`src/rtl/seq_addsub.sv`:
```
// seq_addsub: multi-cycle N-bit add/subtract built from a W-bit slice adder.
// The operands are processed one W-bit slice per clock, least significant
// slice first. The carry between slices is held in a register.
//
// Ports
//   clk    rising-edge clock
//   rst_n  asynchronous active-low reset
//   start  request, sampled only while busy=0
//   sub    0 = add, 1 = subtract (latched with start)
//   A, B   N-bit operands (latched with start)
//   C0     carry-in (add) / borrow-in (sub) (latched with start)
//   busy   operation in flight
//   done   one-cycle pulse when S and the flags update
//   S      N-bit result
//   CN     carry-out; in subtract mode 1 = no borrow
//   V      signed overflow
//   Z      S == 0
//
// N must be a multiple of W, and 1 <= W <= N.
module seq_addsub #(
   parameter int unsigned N = 8,
   parameter int unsigned W = 4
) (
   input  logic         clk,
   input  logic         rst_n,
   input  logic         start,
   input  logic         sub,
   input  logic [N-1:0] A,
   input  logic [N-1:0] B,
   input  logic         C0,
   output logic         busy,
   output logic         done,
   output logic [N-1:0] S,
   output logic         CN,
   output logic         V,
   output logic         Z
);

   localparam int unsigned K  = N / W;
   localparam int unsigned CW = (K > 1) ? $clog2(K) : 1;

   typedef enum logic [1:0] {
      ST_IDLE = 2'd0,
      ST_RUN  = 2'd1,
      ST_DONE = 2'd2
   } state_t;

   state_t          r_state;
   logic [N-1:0]    r_a;
   logic [N-1:0]    r_b;
   logic            r_sub;
   logic            r_carry;
   logic [CW-1:0]   r_cnt;
   logic [N-1:0]    r_acc;

   logic [W-1:0]    w_a_sl;
   logic [W-1:0]    w_b_sl;
   logic [W:0]      w_slice;
   logic [W-1:0]    w_sum;
   logic            w_cout;
   logic            w_ovf;
   logic            w_last;
   logic [N-1:0]    w_res;
   int unsigned     w_base;

   // Slice adder for the slice selected by the counter, plus the merged result
   always_comb begin
      w_base  = 32'(r_cnt) * W;
      w_a_sl  = r_a[w_base +: W];
      // Subtract uses the inverted B slice; the inverted borrow-in was loaded
      // into the carry register when the operation was accepted.
      w_b_sl  = r_sub ? ~r_b[w_base +: W] : r_b[w_base +: W];
      w_slice = (W+1)'(w_a_sl) + (W+1)'(w_b_sl) + (W+1)'(r_carry);
      w_sum   = w_slice[W-1:0];
      w_cout  = w_slice[W];
      // Same-sign operands producing a different-sign sum is equivalent to
      // carry-into-MSB XOR carry-out-of-MSB, and also works for W=1.
      w_ovf   = (w_a_sl[W-1] == w_b_sl[W-1]) && (w_sum[W-1] != w_a_sl[W-1]);
      w_last  = (r_cnt == CW'(K - 1));
      w_res   = r_acc;
      w_res[w_base +: W] = w_sum;
   end

   // Control FSM, operand/carry registers and registered outputs
   always_ff @(posedge clk or negedge rst_n) begin
      if (!rst_n) begin
         r_state <= ST_IDLE;
         r_a     <= '0;
         r_b     <= '0;
         r_sub   <= 1'b0;
         r_carry <= 1'b0;
         r_cnt   <= '0;
         r_acc   <= '0;
         busy    <= 1'b0;
         done    <= 1'b0;
         S       <= '0;
         CN      <= 1'b0;
         V       <= 1'b0;
         Z       <= 1'b0;
      end else begin
         done <= 1'b0;
         case (r_state)
            // DONE accepts a new start exactly like IDLE, which gives the
            // back-to-back rate of one operation per K+1 cycles.
            ST_IDLE, ST_DONE: begin
               if (start) begin
                  r_a     <= A;
                  r_b     <= B;
                  r_sub   <= sub;
                  r_carry <= sub ? ~C0 : C0;
                  r_cnt   <= '0;
                  r_acc   <= '0;
                  busy    <= 1'b1;
                  r_state <= ST_RUN;
               end else begin
                  busy    <= 1'b0;
                  r_state <= ST_IDLE;
               end
            end
            ST_RUN: begin
               r_acc   <= w_res;
               r_carry <= w_cout;
               if (w_last) begin
                  S       <= w_res;
                  CN      <= w_cout;
                  V       <= w_ovf;
                  Z       <= (w_res == '0);
                  done    <= 1'b1;
                  busy    <= 1'b0;
                  r_state <= ST_DONE;
               end else begin
                  r_cnt   <= r_cnt + CW'(1);
               end
            end
            default: begin
               busy    <= 1'b0;
               r_state <= ST_IDLE;
            end
         endcase
      end
   end

endmodule

```
`config.mk`:
```
export PLATFORM = asap7
export DESIGN_NAME = seq_addsub
export DESIGN_NICKNAME = d
export VERILOG_FILES = /design/src/rtl/seq_addsub.sv
export SDC_FILE = /design/constraint.sdc
export NUM_CORES = 1
export LEC_CHECK = 0
export ABC_AREA = 1
export BUFFER_PORTS_ARGS = -buffer_cell BUFx2_ASAP7_75t_R
export CELL_PAD_IN_SITES_DETAIL_PLACEMENT = 0
export CELL_PAD_IN_SITES_GLOBAL_PLACEMENT = 1
export CORE_UTILIZATION = 46
export CORNER = TC
export CTS_CLUSTER_DIAMETER = 50
export CTS_CLUSTER_SIZE = 14
export DETAILED_ROUTE_END_ITERATION = 8
export PLACE_DENSITY_LB_ADDON = 0.3
export SLEW_MARGIN = 0
export SYNTH_ARGS = -nofsm -noshare
export SYNTH_HDL_FRONTEND = slang
export SYNTH_SLANG_ARGS = --single-unit
```
`constraint.sdc`:
```
# times in ps, capacitances in fF
create_clock -name clk -period 680 [get_ports clk]
set_clock_uncertainty 5 [all_clocks]
set_input_delay 102 -clock clk [delete_from_list [all_inputs] [get_ports clk]]
set_output_delay 102 -clock clk [all_outputs]
set_load 2 [all_outputs]
```
Word-level counts from Yosys, hierarchy flattened
Index checks and enable logic that the tools add are counted.

Word-level logic and storage cells: 55. Bits in registers: 42.

Reductions and logical operators: 8. Shifts and indexed selects: 4. Equal/unequal tests: 6. $add $sub $neg: 4. Bitwise logic cells: 2. Muxes and demuxes: 18.

Operators with widths (count): negation 3 -> 34 bit (1); variable shift 4 x 34 -> 8 bit (first input constant) (1); variable part select 4 x 34 -> 8 bit (1); case mux 8 bit (2 select lines) (1); variable part select 8 x 4 -> 4 bit (2); 2-to-1 mux 1 bit (9); bitwise mux 8 bit (1); logical NOT 8 bit (1); 2-to-1 mux 8 bit (1); case mux 1 bit (2 select lines) (3); AND reduction 2 bit (3); adder 4 x 4 -> 5 bit (1); adder 5 x 1 -> 5 bit (1); 2-to-1 mux 4 bit (1); != test 2 bit (second input constant) (2); NOT 4 bit (1); case mux 2 bit (2 select lines) (1); == test 2 x 1 -> 1 bit (second input constant) (1); == test 2 bit (second input constant) (1); logical NOT 2 bit (1); 2-to-1 mux 2 bit (1); nonzero test 2 bit (1); OR reduction 2 bit (1); adder 1 bit (second input constant) (1); 4 further kinds (4).

Logic depth before layout (Yosys ltp)
Gate-level depths: netlist of the first run.

Depth after elaboration: 8. Mapped depth: 17. Gate-level depth less buffers: 15.

Least setup slack after synthesis of the first run
OpenSTA, ideal clock, no wires.

Path kind: register to register. Start: register r_cnt. End: register Z. Stages on the path, launching flop included: 18. Clock period less this slack: 545.9 ps. Arrival time: 518.4 ps. Data required time: 652.4 ps. Setup time: 22.6 ps. Slack: 134.1 ps. Path through: DFFASRHQNx1 > BUFx6f > BUFx2 > AND2x2 > AO21x1 > XOR2x2 > FAx1 > NOR2x1 > OAI21x1 > OAI21x1 > INVx1 > FAx1 > NOR2x1 > AO21x1 > OR3x1 > NOR2x1 > OAI21x1 > OAI21x1.

Word-level cells in the longest chain between the ends: 8.

Ends and longest elaborated chain: start, declared (RTL line 53) `logic [CW-1:0] r_cnt;`; start signal, assigned (RTL line 132) `r_cnt <= r_cnt + CW'(1);`; variable part select 8 x 4 -> 4 bit (RTL line 72) `w_b_sl = r_sub ? ~r_b[w_base +: W] : r_b[w_base +: W];`; NOT 4 bit (RTL line 72); 2-to-1 mux 4 bit (RTL line 72); adder 4 x 4 -> 5 bit (RTL line 73) `w_slice = (W+1)'(w_a_sl) + (W+1)'(w_b_sl) + (W+1)'(r_carry);`; adder 5 x 1 -> 5 bit (RTL line 73); variable part select 4 x 34 -> 8 bit (RTL line 81) `w_res[w_base +: W] = w_sum;`; bitwise mux 8 bit (RTL line 81); logical NOT 8 bit (RTL line 127) `Z <= (w_res == '0);`; end signal, assigned (RTL line 127); end, declared (RTL line 36) `output logic Z`.

Several ways; a longest one is shown, not always the timed one. A chain may end at the register's enable or synchronous reset.

Worst setup path in the final report of the first run
Same ends and word-level chain as after synthesis.

==> impl_results.html, run 1 <==
<table>
<tr><th>Metric</th><th>Value</th></tr>
<tr><th colspan="2">Status</th></tr>
<tr><td>Run status</td><td>finished clean</td></tr>
<tr><th colspan="2">Setup path</th></tr>
<tr><td>Worst endpoint required time</td><td>713 ps</td></tr>
<tr><td>CP endpoint kind</td><td>register</td></tr>
<tr><td>Data arrival time of the critical path</td><td>584 ps</td></tr>
<tr><td>Largest fanout of any net on the critical path</td><td>12</td></tr>
<tr><td>Critical path class</td><td>register to register</td></tr>
<tr><td>Crit path launch type</td><td>register</td></tr>
<tr><th colspan="2">Final layout</th></tr>
<tr><td>Proportion of layout cells with a drive suffix above 1</td><td>22.3%</td></tr>
<tr><td>Fillers</td><td>380</td></tr>
<tr><td>Final Net Count</td><td>324</td></tr>
<tr><td># diodes</td><td>0</td></tr>
<tr><td>Synth-to-layout area growth</td><td>19.7%</td></tr>
<tr><th colspan="2">Routing</th></tr>
<tr><td>Wire length on M4</td><td>52 um</td></tr>
<tr><td>Remaining number of nets flagged by the antenna check after routing</td><td>0</td></tr>
<tr><td>DR WL M3</td><td>254 um</td></tr>
<tr><td>First-pass iteration count of the detailed router</td><td>3</td></tr>
<tr><td>Routed length on M2</td><td>219 um</td></tr>
<tr><td># DRC</td><td>0</td></tr>
<tr><td>Vias/cell</td><td>5.89</td></tr>
<tr><td>Aggregate routed wire length</td><td>540 um</td></tr>
<tr><td>Drt wl/cell</td><td>1.50 um</td></tr>
<tr><td>Routed via count</td><td>2,127</td></tr>
<tr><td>Initial DRC Count</td><td>31</td></tr>
<tr><th colspan="2">Timing</th></tr>
<tr><td>Setup violators final</td><td>0</td></tr>
<tr><td>Final critical path time including I/O delays and setup</td><td>551 ps</td></tr>
<tr><td>Fmax achieved</td><td>1810 MHz</td></tr>
<tr><td>Period Utilization, post-route</td><td>81.0%</td></tr>
<tr><td>Fin. Hold Viols</td><td>0</td></tr>
<tr><td>Unrepaired setup endpoints after global routing</td><td>no</td></tr>
<tr><td>Count of final max-slew check failures</td><td>0</td></tr>
<tr><td>Worst slew margin</td><td>43.0%</td></tr>
<tr><td>Tightest Pin Transition</td><td>182 ps</td></tr>
<tr><td>Setup TNS after final layout</td><td>0 ps</td></tr>
<tr><th colspan="2">Synthesis</th></tr>
<tr><td>Ranking of synthesized cells by area</td><td>DFFASRHQNx1_ASAP7_75t_R 48%, NOR2x1_ASAP7_75t_R 10%, AO21x1_ASAP7_75t_R 9.3%</td></tr>
<tr><td>Count of unique library cells instantiated by Yosys</td><td>24</td></tr>
<tr><td>Ys async rst share</td><td>100%</td></tr>
<tr><td>Post-synth top flop</td><td>DFFASRHQNx1_ASAP7_75t_R</td></tr>
<tr><td>Sequential element share of the synthesized area</td><td>48.5%</td></tr>
<tr><td>Syn avg cell area</td><td>0.142 um2</td></tr>
<tr><td>Number of synthesized register bits</td><td>41</td></tr>
<tr><td>Post-synthesis cell type with the largest combined area</td><td>DFFASRHQNx1_ASAP7_75t_R</td></tr>
<tr><td>Cell types with the highest counts after synthesis</td><td>41 x DFFASRHQNx1_ASAP7_75t_R, 38 x NOR2x1_ASAP7_75t_R, 34 x AO21x1_ASAP7_75t_R, 32 x INVx1_ASAP7_75t_R</td></tr>
<tr><td>Cell area after synthesis</td><td>32.1 um2</td></tr>
<tr><td>Syn Inst Count</td><td>226</td></tr>
<tr><td>Most common cell in the synthesized netlist</td><td>DFFASRHQNx1_ASAP7_75t_R</td></tr>
<tr><td>Warning count from the yosys run</td><td>1</td></tr>
<tr><td>Share of the synthesized area in the top cell type</td><td>48.5%</td></tr>
<tr><th colspan="2">Clocking</th></tr>
<tr><td>CTS max path bufs</td><td>2</td></tr>
<tr><td>Root Driver</td><td>BUFx2_ASAP7_75t_R</td></tr>
<tr><td>Clock sink count</td><td>41</td></tr>
<tr><td>Clock Latency Late Sink</td><td>54 ps</td></tr>
<tr><td>CTS tree</td><td>done</td></tr>
<tr><td>Hold buffer count at cts</td><td>0</td></tr>
<tr><td>H-tree lvl count</td><td>2</td></tr>
<tr><td>Number of buffers created by CTS</td><td>5</td></tr>
<tr><td>Setup fix buffers added after clock tree synthesis</td><td>0</td></tr>
<tr><td>Resized Gates After CTS</td><td>0</td></tr>
<tr><td>Clock slew seen by the registers of the worst setup and hold paths</td><td>37 ps</td></tr>
<tr><th colspan="2">Global routing</th></tr>
<tr><td>Total global-route track usage</td><td>6.67%</td></tr>
<tr><td>First-pass GRT wire length</td><td>938 um</td></tr>
<tr><td>Global route total overflow</td><td>0</td></tr>
<tr><td>Maximum number of pins on one net before global-route repair</td><td>42</td></tr>
<tr><td>Vias in the first global route</td><td>2,070</td></tr>
<tr><th colspan="2">Job</th></tr>
<tr><td>Count of max-cap constraint violations</td><td>0</td></tr>
<tr><th colspan="2">Die</th></tr>
<tr><td>Number of I/O pins</td><td>34</td></tr>
<tr><td>Placeable Area</td><td>67.4 um2</td></tr>
<tr><td>Cell Rows</td><td>30</td></tr>
<tr><td>Total die area</td><td>107 um2</td></tr>
<tr><td>Die span in x</td><td>10.3 um</td></tr>
<tr><td>Effective utilization at floorplan</td><td>47.6%</td></tr>
<tr><td>Height of the die</td><td>10.3 um</td></tr>
<tr><th colspan="2">Hold path</th></tr>
<tr><td>Path category of the worst min-delay check</td><td>input port to register</td></tr>
<tr><th colspan="2">Place</th></tr>
<tr><td>Number of buffers added on ports</td><td>33</td></tr>
<tr><td>RD Place Congestion</td><td>0.540</td></tr>
<tr><td>DPL Wire Length</td><td>407 um</td></tr>
</table>
[state kept, by name, summed over array words and instances, names as in the netlist]
signal   count
done         1
busy         1
r_cnt        1
r_state      1
r_carry      1
S            8
V            1
r_sub        1
r_acc        8
Z            1
r_b          8
r_a          8
CN           1
[cell usage in the layout, fill, tap and decap left out, types with 2 or more instances in the layout]
master                    n
FAx1_ASAP7_75t_R          3
XOR2x2_ASAP7_75t_R        3
NOR2x1_ASAP7_75t_R       38
AO32x1_ASAP7_75t_R        6
OR3x1_ASAP7_75t_R         4
INVx1_ASAP7_75t_R        32
AO21x1_ASAP7_75t_R       34
AOI21x1_ASAP7_75t_R       9
OAI21x1_ASAP7_75t_R      14
INVx3_ASAP7_75t_R         2
AND2x2_ASAP7_75t_R       14
OA21x2_ASAP7_75t_R        2
TIEHIx1_ASAP7_75t_R      41
BUFx8_ASAP7_75t_R         2
NAND2x1_ASAP7_75t_R       8
AND3x1_ASAP7_75t_R        2
DFFASRHQNx1_ASAP7_75t_R  41
BUFx2_ASAP7_75t_R        38
BUFx3_ASAP7_75t_R         2
[worst max-delay path: stages, from the launching register on]
cell                     delay (ps)
DFFASRHQNx1_ASAP7_75t_R         112
BUFx3_ASAP7_75t_R                48
AND2x2_ASAP7_75t_R               25
AO21x1_ASAP7_75t_R               25
FAx1_ASAP7_75t_R                 47
NOR2x1_ASAP7_75t_R               28
OAI21x1_ASAP7_75t_R              19
OAI21x1_ASAP7_75t_R              16
INVx1_ASAP7_75t_R                17
FAx1_ASAP7_75t_R                 65
NOR2x1_ASAP7_75t_R               23
AO21x1_ASAP7_75t_R               30
OR3x1_ASAP7_75t_R                32
NOR2x1_ASAP7_75t_R               13
OAI21x1_ASAP7_75t_R              13
OAI21x1_ASAP7_75t_R              13
[area by class of cell]
cell class              instances  area (um2)  share of cell area (%)
tie cells                      41        1.79                    4.67
flip-flops and latches         41        15.5                    40.5
multi-input cells             142        14.3                    37.1
repair buffers                 35        2.58                    6.72
inverters                      34        1.55                    4.03
well taps                      60        1.75                    4.56
clock buffers                   8       0.919                    2.39
[metrics by stage]
step                hold WS [ps]  cell area, um2  utilization (%)  std cells  worst slack, ps
detailed placement          63.3            37.5             55.6        353              129
global route                51.4            38.4             57.0        361             98.6
finish                      55.6            38.4             57.0        361              129
CTS                         54.9            38.4             57.0        361              124
floorplan                   61.1            33.8                -        266              134
global placement            63.4            37.5             55.6        353              136
[path summary, 6_finish.rpt]
kind	from	end	slack, ps	depth (start not counted)
hold reg to reg	r_acc[3]	r_acc[3]	61	2
max in group asynchronous	rst_n	S[4]	560	1
min in group asynchronous	rst_n	r_b[3]	70	1
hold / removal	B[5]	r_b[5]	56	2
setup / recovery	r_cnt	Z	129	15
setup reg to reg	r_cnt	Z	129	15
[per-layer routing]
| layer | vias up | share of wire, % | track usage [%] |
|---|---|---|---|
| M1 | 824 | - | - |
| M2 | 1177 | 41 | 15.6 |
| M3 | 108 | 47 | 12.4 |
| M4 | 18 | 9.6 | 3.12 |
| M5 | 0 | 2.6 | 1.74 |
| M6 | 0 | 0 | 0 |
| M7 | - | 0 | 0 |
[logic make-up (layout without fill, tap and decap cells)]
family,count (synthesis),count (layout),share of synthesized area (%)
AO/OA/AOI/OAI,67,67,21.6
XOR/XNOR,3,3,1.50
adder cells (fa/ha/maj),3,3,1.91
buffers and inverters,42,77,6.91
flip-flops,41,41,48.5
other,1,41,0.136
AND/OR/NAND/NOR,69,69,19.4
Power of run 1 is left out: the tool's default activity adds up to more than one toggle a clock period on the data nets, which glitch-free logic cannot reach.
==> run 2, diff against run 1 <==
==> constraint.sdc (replaced) <==
# times in ps, capacitances in fF
create_clock -name clk -period 550 [get_ports clk]
set_clock_uncertainty 5 [all_clocks]
set_input_delay 82.5 -clock clk [delete_from_list [all_inputs] [get_ports clk]]
set_output_delay 82.5 -clock clk [all_outputs]
set_load 2 [all_outputs]
==> impl_results.html, run 2 (synthesis gave the netlist of run 1 again) <==
<table>
<tr><th>Metric</th><th>Value</th></tr>
<tr><th colspan="2">Place</th></tr>
<tr><td>Post-placement cell count</td><td>353 (unchanged)</td></tr>
<tr><td>DPL Wire Length</td><td>408 um (+0.15%)</td></tr>
<tr><td>RD Place Congestion</td><td>0.538 (-0.41%)</td></tr>
<tr><td>Number of buffers added on ports</td><td>33 (unchanged)</td></tr>
<tr><th colspan="2">Die</th></tr>
<tr><td>Effective utilization at floorplan</td><td>47.6% (unchanged)</td></tr>
<tr><td>Height of the die</td><td>10.3 um (unchanged)</td></tr>
<tr><td>Total die area</td><td>107 um2 (unchanged)</td></tr>
<tr><td>Number of I/O pins</td><td>34 (unchanged)</td></tr>
<tr><td>Die span in x</td><td>10.3 um (unchanged)</td></tr>
<tr><td>Placeable Area</td><td>67.4 um2 (unchanged)</td></tr>
<tr><td>Cell Rows</td><td>30 (unchanged)</td></tr>
<tr><th colspan="2">Status</th></tr>
<tr><td>Run status</td><td>finished clean</td></tr>
<tr><th colspan="2">Routing</th></tr>
<tr><td>Drt wl/cell</td><td>1.47 um (-1.9%)</td></tr>
<tr><td>Aggregate routed wire length</td><td>530 um (-1.9%)</td></tr>
<tr><td>Routed via count</td><td>2,095 (-1.5%)</td></tr>
<tr><td>First-pass iteration count of the detailed router</td><td>4 (+1)</td></tr>
<tr><td>Initial DRC Count</td><td>64 (+110%)</td></tr>
<tr><td># DRC</td><td>0 (unchanged)</td></tr>
<tr><td>Vias/cell</td><td>5.80 (-1.5%)</td></tr>
<tr><td>Remaining number of nets flagged by the antenna check after routing</td><td>0 (unchanged)</td></tr>
<tr><th colspan="2">Timing</th></tr>
<tr><td>Period Utilization, post-route</td><td>93.3% (+12 points)</td></tr>
<tr><td>Fin. Hold Viols</td><td>0 (unchanged)</td></tr>
<tr><td>Unrepaired setup endpoints after global routing</td><td>no</td></tr>
<tr><td>Worst slew margin</td><td>42.9% (-0.044 points)</td></tr>
<tr><td>Setup TNS after final layout</td><td>0 ps (unchanged)</td></tr>
<tr><td>Worst Hold Slack</td><td>35.2 ps (-20.4 ps)</td></tr>
<tr><td>Count of final max-slew check failures</td><td>0 (unchanged)</td></tr>
<tr><td>Fmax achieved</td><td>1950 MHz (+7.4%)</td></tr>
<tr><td>Tightest Pin Transition</td><td>183 ps (+0.141 ps)</td></tr>
<tr><td>Setup violators final</td><td>0 (unchanged)</td></tr>
<tr><td>Final critical path time including I/O delays and setup</td><td>513 ps (-38.0 ps)</td></tr>
<tr><th colspan="2">Final layout</th></tr>
<tr><td>Fillers</td><td>412 (+8.4%)</td></tr>
<tr><td>Synth-to-layout area growth</td><td>19.0%</td></tr>
<tr><td>Sequential cell area</td><td>15.5 um2 (unchanged)</td></tr>
<tr><td># diodes</td><td>0 (unchanged)</td></tr>
<tr><td>Proportion of layout cells with a drive suffix above 1</td><td>22.3% (unchanged)</td></tr>
<tr><td>Final Net Count</td><td>324 (unchanged)</td></tr>
<tr><td>Post-Layout Cell Count</td><td>361 (unchanged)</td></tr>
<tr><td>Footprint of the multi-input gates</td><td>14.3 um2 (unchanged)</td></tr>
<tr><td>Most frequent cells in the layout</td><td>41 x DFFASRHQNx1_ASAP7_75t_R, 41 x TIEHIx1_ASAP7_75t_R, 39 x BUFx2_ASAP7_75t_R, 38 x NOR2x1_ASAP7_75t_R, 34 x AO21x1_ASAP7_75t_R</td></tr>
<tr><th colspan="2">Global routing</th></tr>
<tr><td>Total global-route track usage</td><td>6.59% (-0.076 points)</td></tr>
<tr><td>First-pass GRT wire length</td><td>919 um (-2.0%)</td></tr>
<tr><td>Maximum number of pins on one net before global-route repair</td><td>42 (unchanged)</td></tr>
<tr><td>Global route total overflow</td><td>0 (unchanged)</td></tr>
<tr><td>Vias in the first global route</td><td>2,045 (-1.2%)</td></tr>
<tr><th colspan="2">Hold path</th></tr>
<tr><td>Critical hold path startpoint</td><td>B[0]</td></tr>
<tr><td>Path category of the worst min-delay check</td><td>input port to register</td></tr>
<tr><th colspan="2">Setup path</th></tr>
<tr><td>Worst endpoint required time</td><td>583 ps (-130 ps)</td></tr>
<tr><td>CP endpoint kind</td><td>register</td></tr>
<tr><td>Critical path class</td><td>register to register</td></tr>
<tr><td>Largest fanout of any net on the critical path</td><td>6 (-6)</td></tr>
<tr><td>Crit path launch type</td><td>register</td></tr>
<tr><td>Data arrival time of the critical path</td><td>546 ps (-38 ps)</td></tr>
<tr><td>Launch instance of the worst register-to-register path</td><td>r_sub</td></tr>
<tr><td>Critical path launch point</td><td>r_sub</td></tr>
<tr><th colspan="2">Clocking</th></tr>
<tr><td>Clock Latency Late Sink</td><td>55 ps (about the same)</td></tr>
<tr><td>H-tree lvl count</td><td>2 (unchanged)</td></tr>
<tr><td>Resized Gates After CTS</td><td>0 (unchanged)</td></tr>
<tr><td>CTS max path bufs</td><td>2 (unchanged)</td></tr>
<tr><td>Root Driver</td><td>BUFx2_ASAP7_75t_R</td></tr>
<tr><td>Number of buffers created by CTS</td><td>5 (unchanged)</td></tr>
<tr><td>Hold buffer count at cts</td><td>0 (unchanged)</td></tr>
<tr><td>Setup fix buffers added after clock tree synthesis</td><td>0 (unchanged)</td></tr>
<tr><td>Clock sink count</td><td>41 (unchanged)</td></tr>
<tr><td>Clock slew seen by the registers of the worst setup and hold paths</td><td>38 ps (about the same)</td></tr>
<tr><td>CTS tree</td><td>done</td></tr>
<tr><th colspan="2">Job</th></tr>
<tr><td>Count of max-cap constraint violations</td><td>0 (unchanged)</td></tr>
</table>
[run 2: worst paths after layout]
path | slack (ps) | depth (start not counted) | endpoint
max | 37 | 14 | Z
min | 35 | 2 | r_b[0]
max reg2reg | 37 | 14 | Z
min reg2reg | 61 | 2 | r_acc[3]
max in group asynchronous | 448 | 1 | S[4]
min in group asynchronous | 51 | 1 | r_b[7]
[run 2: area by class of cell]
type	instances	share of cell area, %
flip-flops and latches	41	40.7
tie cells	41	4.70
clock buffers	7	1.60
inverters	34	4.05
well taps	60	4.59
multi-input cells	142	37.4
repair buffers	35	6.76
clock inverters	1	0.191
[run 2: critical path: stages, from the launching register on]
cell and delay [ps]:
DFFASRHQNx1_ASAP7_75t_R 93, INVx1_ASAP7_75t_R 42, XOR2x2_ASAP7_75t_R 36, FAx1_ASAP7_75t_R 50, NOR2x1_ASAP7_75t_R 29, OAI21x1_ASAP7_75t_R 18
OAI21x1_ASAP7_75t_R 16, INVx1_ASAP7_75t_R 17, FAx1_ASAP7_75t_R 64, NOR2x1_ASAP7_75t_R 23, AO21x1_ASAP7_75t_R 31, OR3x1_ASAP7_75t_R 33
NOR2x1_ASAP7_75t_R 13, OAI21x1_ASAP7_75t_R 13, OAI21x1_ASAP7_75t_R 12
[run 2: through the flow]
step | instance area (um2) | util, % | setup slack, ps
CTS | 38.2 | 56.6 | 34.2
floorplan | 33.8 | - | 4.06
global route | 38.2 | 56.6 | 13.6
finish | 38.2 | 56.6 | 37.1
detailed placement | 37.5 | 55.6 | 39.0
global placement | 37.5 | 55.6 | 49.3
[run 2: layer usage]
| layer | wire length [um] | part of all wire [%] | GRT usage (%) | vias up |
|---|---|---|---|---|
| M6 | 0 | 0 | 0 | 0 |
| M7 | 0 | 0 | 0 | - |
| M4 | 45 | 8.5 | 2.86 | 20 |
| M2 | 208 | 39 | 14.7 | 1151 |
| M5 | 13 | 2.5 | 1.66 | 0 |
| M1 | - | - | - | 824 |
| M3 | 262 | 49 | 13.1 | 100 |
Power of run 2 is left out for the same reason.
==> run 3, diff against run 2 <==
--- a/config.mk
+++ b/config.mk
@@ -7,6 +7,7 @@
 export LEC_CHECK = 0
 export ABC_AREA = 1
 export BUFFER_PORTS_ARGS = -buffer_cell BUFx2_ASAP7_75t_R
+export CAP_MARGIN = 15
 export CELL_PAD_IN_SITES_DETAIL_PLACEMENT = 0
 export CELL_PAD_IN_SITES_GLOBAL_PLACEMENT = 1
 export CORE_UTILIZATION = 46
@@ -14,6 +15,7 @@
 export CTS_CLUSTER_DIAMETER = 50
 export CTS_CLUSTER_SIZE = 14
 export DETAILED_ROUTE_END_ITERATION = 8
+export GPL_TIMING_DRIVEN = 0
 export PLACE_DENSITY_LB_ADDON = 0.3
 export SLEW_MARGIN = 0
 export SYNTH_ARGS = -nofsm -noshare
==> impl_results.html, run 3 (synthesis gave the netlist of run 1 again) <==
<table>
<tr><th>Metric</th><th>Value</th></tr>
<tr><th colspan="2">Status</th></tr>
<tr><td>Run status</td><td>finished clean</td></tr>
<tr><th colspan="2">Final layout</th></tr>
<tr><td>Sequential cell area</td><td>15.5 um2 (unchanged)</td></tr>
<tr><td>Synth-to-layout area growth</td><td>23.3%</td></tr>
<tr><td>Fillers</td><td>385 (-6.6%)</td></tr>
<tr><td>Final Net Count</td><td>337 (+4.0%)</td></tr>
<tr><td>Footprint of the multi-input gates</td><td>14.3 um2 (unchanged)</td></tr>
<tr><td># diodes</td><td>0 (unchanged)</td></tr>
<tr><td>Most frequent cells in the layout</td><td>43 x BUFx2_ASAP7_75t_R, 41 x DFFASRHQNx1_ASAP7_75t_R, 41 x TIEHIx1_ASAP7_75t_R, 38 x NOR2x1_ASAP7_75t_R, 34 x AO21x1_ASAP7_75t_R</td></tr>
<tr><td>Post-Layout Cell Count</td><td>374 (+3.6%)</td></tr>
<tr><td>Proportion of layout cells with a drive suffix above 1</td><td>25.8% (+3.5 points)</td></tr>
<tr><td>Most common cell after layout, fill and taps aside</td><td>BUFx2_ASAP7_75t_R</td></tr>
<tr><th colspan="2">Setup path</th></tr>
<tr><td>Crit path launch type</td><td>register</td></tr>
<tr><td>Longest individual stage delay on the worst path</td><td>72 ps (-21 ps)</td></tr>
<tr><td>Critical path's most frequent cell</td><td>OAI21x1_ASAP7_75t_R</td></tr>
<tr><td>Path length in cells of the critical path</td><td>19 (+5)</td></tr>
<tr><td>Reg2reg path depth</td><td>19 (+5)</td></tr>
<tr><td>Critical path cell sequence</td><td>BUFx3 -&gt; INVx4 -&gt; BUFx6f -&gt; AO21x1 -&gt; XOR2x2 -&gt; FAx1 -&gt; BUFx3 -&gt; NAND2x1 -&gt; OAI21x1 -&gt; OAI21x1 -&gt; INVx2 -&gt; FAx1 -&gt; BUFx3 -&gt; NOR2x1 -&gt; AO21x1 -&gt; OR3x1 -&gt; NOR2x1 -&gt; OAI21x1 -&gt; OAI21x1</td></tr>
<tr><td>Family with the most delay on the worst path</td><td>buffers and inverters</td></tr>
<tr><td>Largest fanout of any net on the critical path</td><td>10 (+4)</td></tr>
<tr><td>Worst endpoint required time</td><td>584 ps (about the same)</td></tr>
<tr><td>Number of buffer and inverter instances along the worst setup path</td><td>6 (+4)</td></tr>
<tr><td>CP endpoint kind</td><td>register</td></tr>
<tr><td>Data arrival time of the critical path</td><td>565 ps (+19 ps)</td></tr>
<tr><td>Critical path class</td><td>register to register</td></tr>
<tr><td>Slowest CP cell</td><td>DFFASRHQNx1_ASAP7_75t_R</td></tr>
<tr><th colspan="2">Clocking</th></tr>
<tr><td>Root Driver</td><td>BUFx2_ASAP7_75t_R</td></tr>
<tr><td>Clock Latency Late Sink</td><td>55 ps (about the same)</td></tr>
<tr><td>Hold buffer count at cts</td><td>0 (unchanged)</td></tr>
<tr><td>Clock sink count</td><td>41 (unchanged)</td></tr>
<tr><td>Clock slew seen by the registers of the worst setup and hold paths</td><td>39 ps (about the same)</td></tr>
<tr><td>H-tree lvl count</td><td>2 (unchanged)</td></tr>
<tr><td>CTS max path bufs</td><td>2 (unchanged)</td></tr>
<tr><td>Number of buffers created by CTS</td><td>5 (unchanged)</td></tr>
<tr><td>CTS tree</td><td>done</td></tr>
<tr><th colspan="2">Global routing</th></tr>
<tr><td>Maximum number of pins on one net before global-route repair</td><td>42 (unchanged)</td></tr>
<tr><td>Global route total overflow</td><td>0 (unchanged)</td></tr>
<tr><td>First-pass GRT wire length</td><td>948 um (+3.2%)</td></tr>
<tr><td>Vias in the first global route</td><td>2,106 (+3.0%)</td></tr>
<tr><td>Total global-route track usage</td><td>6.82% (+0.23 points)</td></tr>
<tr><th colspan="2">Routing</th></tr>
<tr><td>Remaining number of nets flagged by the antenna check after routing</td><td>0 (unchanged)</td></tr>
<tr><td>Initial DRC Count</td><td>63 (-1.6%)</td></tr>
<tr><td>Aggregate routed wire length</td><td>543 um (+2.5%)</td></tr>
<tr><td>Routed via count</td><td>2,106 (+0.53%)</td></tr>
<tr><td>Vias/cell</td><td>5.63 (-3.0%)</td></tr>
<tr><td>First-pass iteration count of the detailed router</td><td>3 (-1)</td></tr>
<tr><td>Drt wl/cell</td><td>1.45 um (-1.1%)</td></tr>
<tr><td># DRC</td><td>0 (unchanged)</td></tr>
<tr><th colspan="2">Die</th></tr>
<tr><td>Total die area</td><td>107 um2 (unchanged)</td></tr>
<tr><td>Cell Rows</td><td>30 (unchanged)</td></tr>
<tr><td>Height of the die</td><td>10.3 um (unchanged)</td></tr>
<tr><td>Effective utilization at floorplan</td><td>47.6% (unchanged)</td></tr>
<tr><td>Placeable Area</td><td>67.4 um2 (unchanged)</td></tr>
<tr><td>Die span in x</td><td>10.3 um (unchanged)</td></tr>
<tr><td>Number of I/O pins</td><td>34 (unchanged)</td></tr>
<tr><th colspan="2">Hold path</th></tr>
<tr><td>Path category of the worst min-delay check</td><td>input port to register</td></tr>
<tr><td>Worst hold path depth</td><td>2 (unchanged)</td></tr>
<tr><th colspan="2">Timing</th></tr>
<tr><td>Worst slew margin</td><td>44.4% (+1.5 points)</td></tr>
<tr><td>Final critical path time including I/O delays and setup</td><td>531 ps (+17.7 ps)</td></tr>
<tr><td>Count of final max-slew check failures</td><td>0 (unchanged)</td></tr>
<tr><td>Period Utilization, post-route</td><td>96.5% (+3.2 points)</td></tr>
<tr><td>Tightest Pin Transition</td><td>178 ps (-4.72 ps)</td></tr>
<tr><td>Final worst slack</td><td>19.4 ps (-17.7 ps)</td></tr>
<tr><td>Setup violators final</td><td>0 (unchanged)</td></tr>
<tr><td>Fmax achieved</td><td>1880 MHz (-3.3%)</td></tr>
<tr><td>Unrepaired setup endpoints after global routing</td><td>no</td></tr>
<tr><td>Fin. Hold Viols</td><td>0 (unchanged)</td></tr>
<tr><th colspan="2">Place</th></tr>
<tr><td>DPL Wire Length</td><td>414 um (+1.6%)</td></tr>
<tr><td>Number of buffers added on ports</td><td>33 (unchanged)</td></tr>
<tr><td>Post-placement cell count</td><td>359 (+1.7%)</td></tr>
<tr><td>Pre-CTS setup slack</td><td>-40.9 ps (-79.9 ps)</td></tr>
<tr><td>RD Place Congestion</td><td>0.531 (-1.3%)</td></tr>
<tr><th colspan="2">Job</th></tr>
<tr><td>Count of max-cap constraint violations</td><td>0 (unchanged)</td></tr>
</table>
==> run 3: cell count changes in the layout (fill, tap and decap cells not counted) <==
cell	previous run	this run
BUFx3_ASAP7_75t_R	2	8
BUFx10_ASAP7_75t_R	0	2
BUFx6f_ASAP7_75t_R	0	2
INVx1_ASAP7_75t_R	32	31
INVx3_ASAP7_75t_R	3	1
INVx4_ASAP7_75t_R	0	2
BUFx8_ASAP7_75t_R	1	0
BUFx2_ASAP7_75t_R	39	43
INVx2_ASAP7_75t_R	0	1
==> run 3: area by class of cell <==
cell class	count	area share [%]
clock inverters	1	0.221
inverters	34	3.98
repair buffers	41	7.85
well taps	60	4.42
clock buffers	7	1.95
multi-input cells	142	36.1
tie cells	41	4.54
plain buffers	7	1.66
flip-flops and latches	41	39.3
==> run 3: worst paths after layout <==
kind	end	slack [ps]	start
setup / recovery	Z	19	r_cnt
hold / removal	r_b[1]	35	B[1]
setup reg to reg	Z	19	r_cnt
hold reg to reg	r_acc[7]	61	r_acc[7]
max in group asynchronous	r_b[1]	452	rst_n
min in group asynchronous	r_b[3]	47	rst_n
==> run 3: layer usage <==
layer  part of all wire, %  track usage, %  wire (um)  vias up
M4                     8.1            2.90         44       18
M1                       -               -          -      850
M2                      41            15.5        220     1156
M3                      48            13.1        263       82
M5                     2.6            2.01         14        0
M7                       0               0          0        -
M6                       0               0          0        0
==> run 3: metrics by stage <==
stage | hold slack, ps | setup TNS [ps] | util, % | area, um2
after detailed placement | 62.9 | -40.9 | 56.4 | 38.0
after floorplan | 56.3 | 0 | - | 33.8
after global placement | 62.1 | -38.6 | 56.4 | 38.0
after CTS | 33.4 | 0 | 58.2 | 39.2
after global routing | 31.6 | 0 | 58.7 | 39.5
final | 35.2 | 0 | 58.7 | 39.5
==> run 3: repair_timing <==
item,CTS,global route
gates cloned,0,0
resized for setup,1,4
endpoints found under the setup margin,1,1
pin swaps,2,2
setup buffers,4,4
Power of run 3 is left out for the same reason.
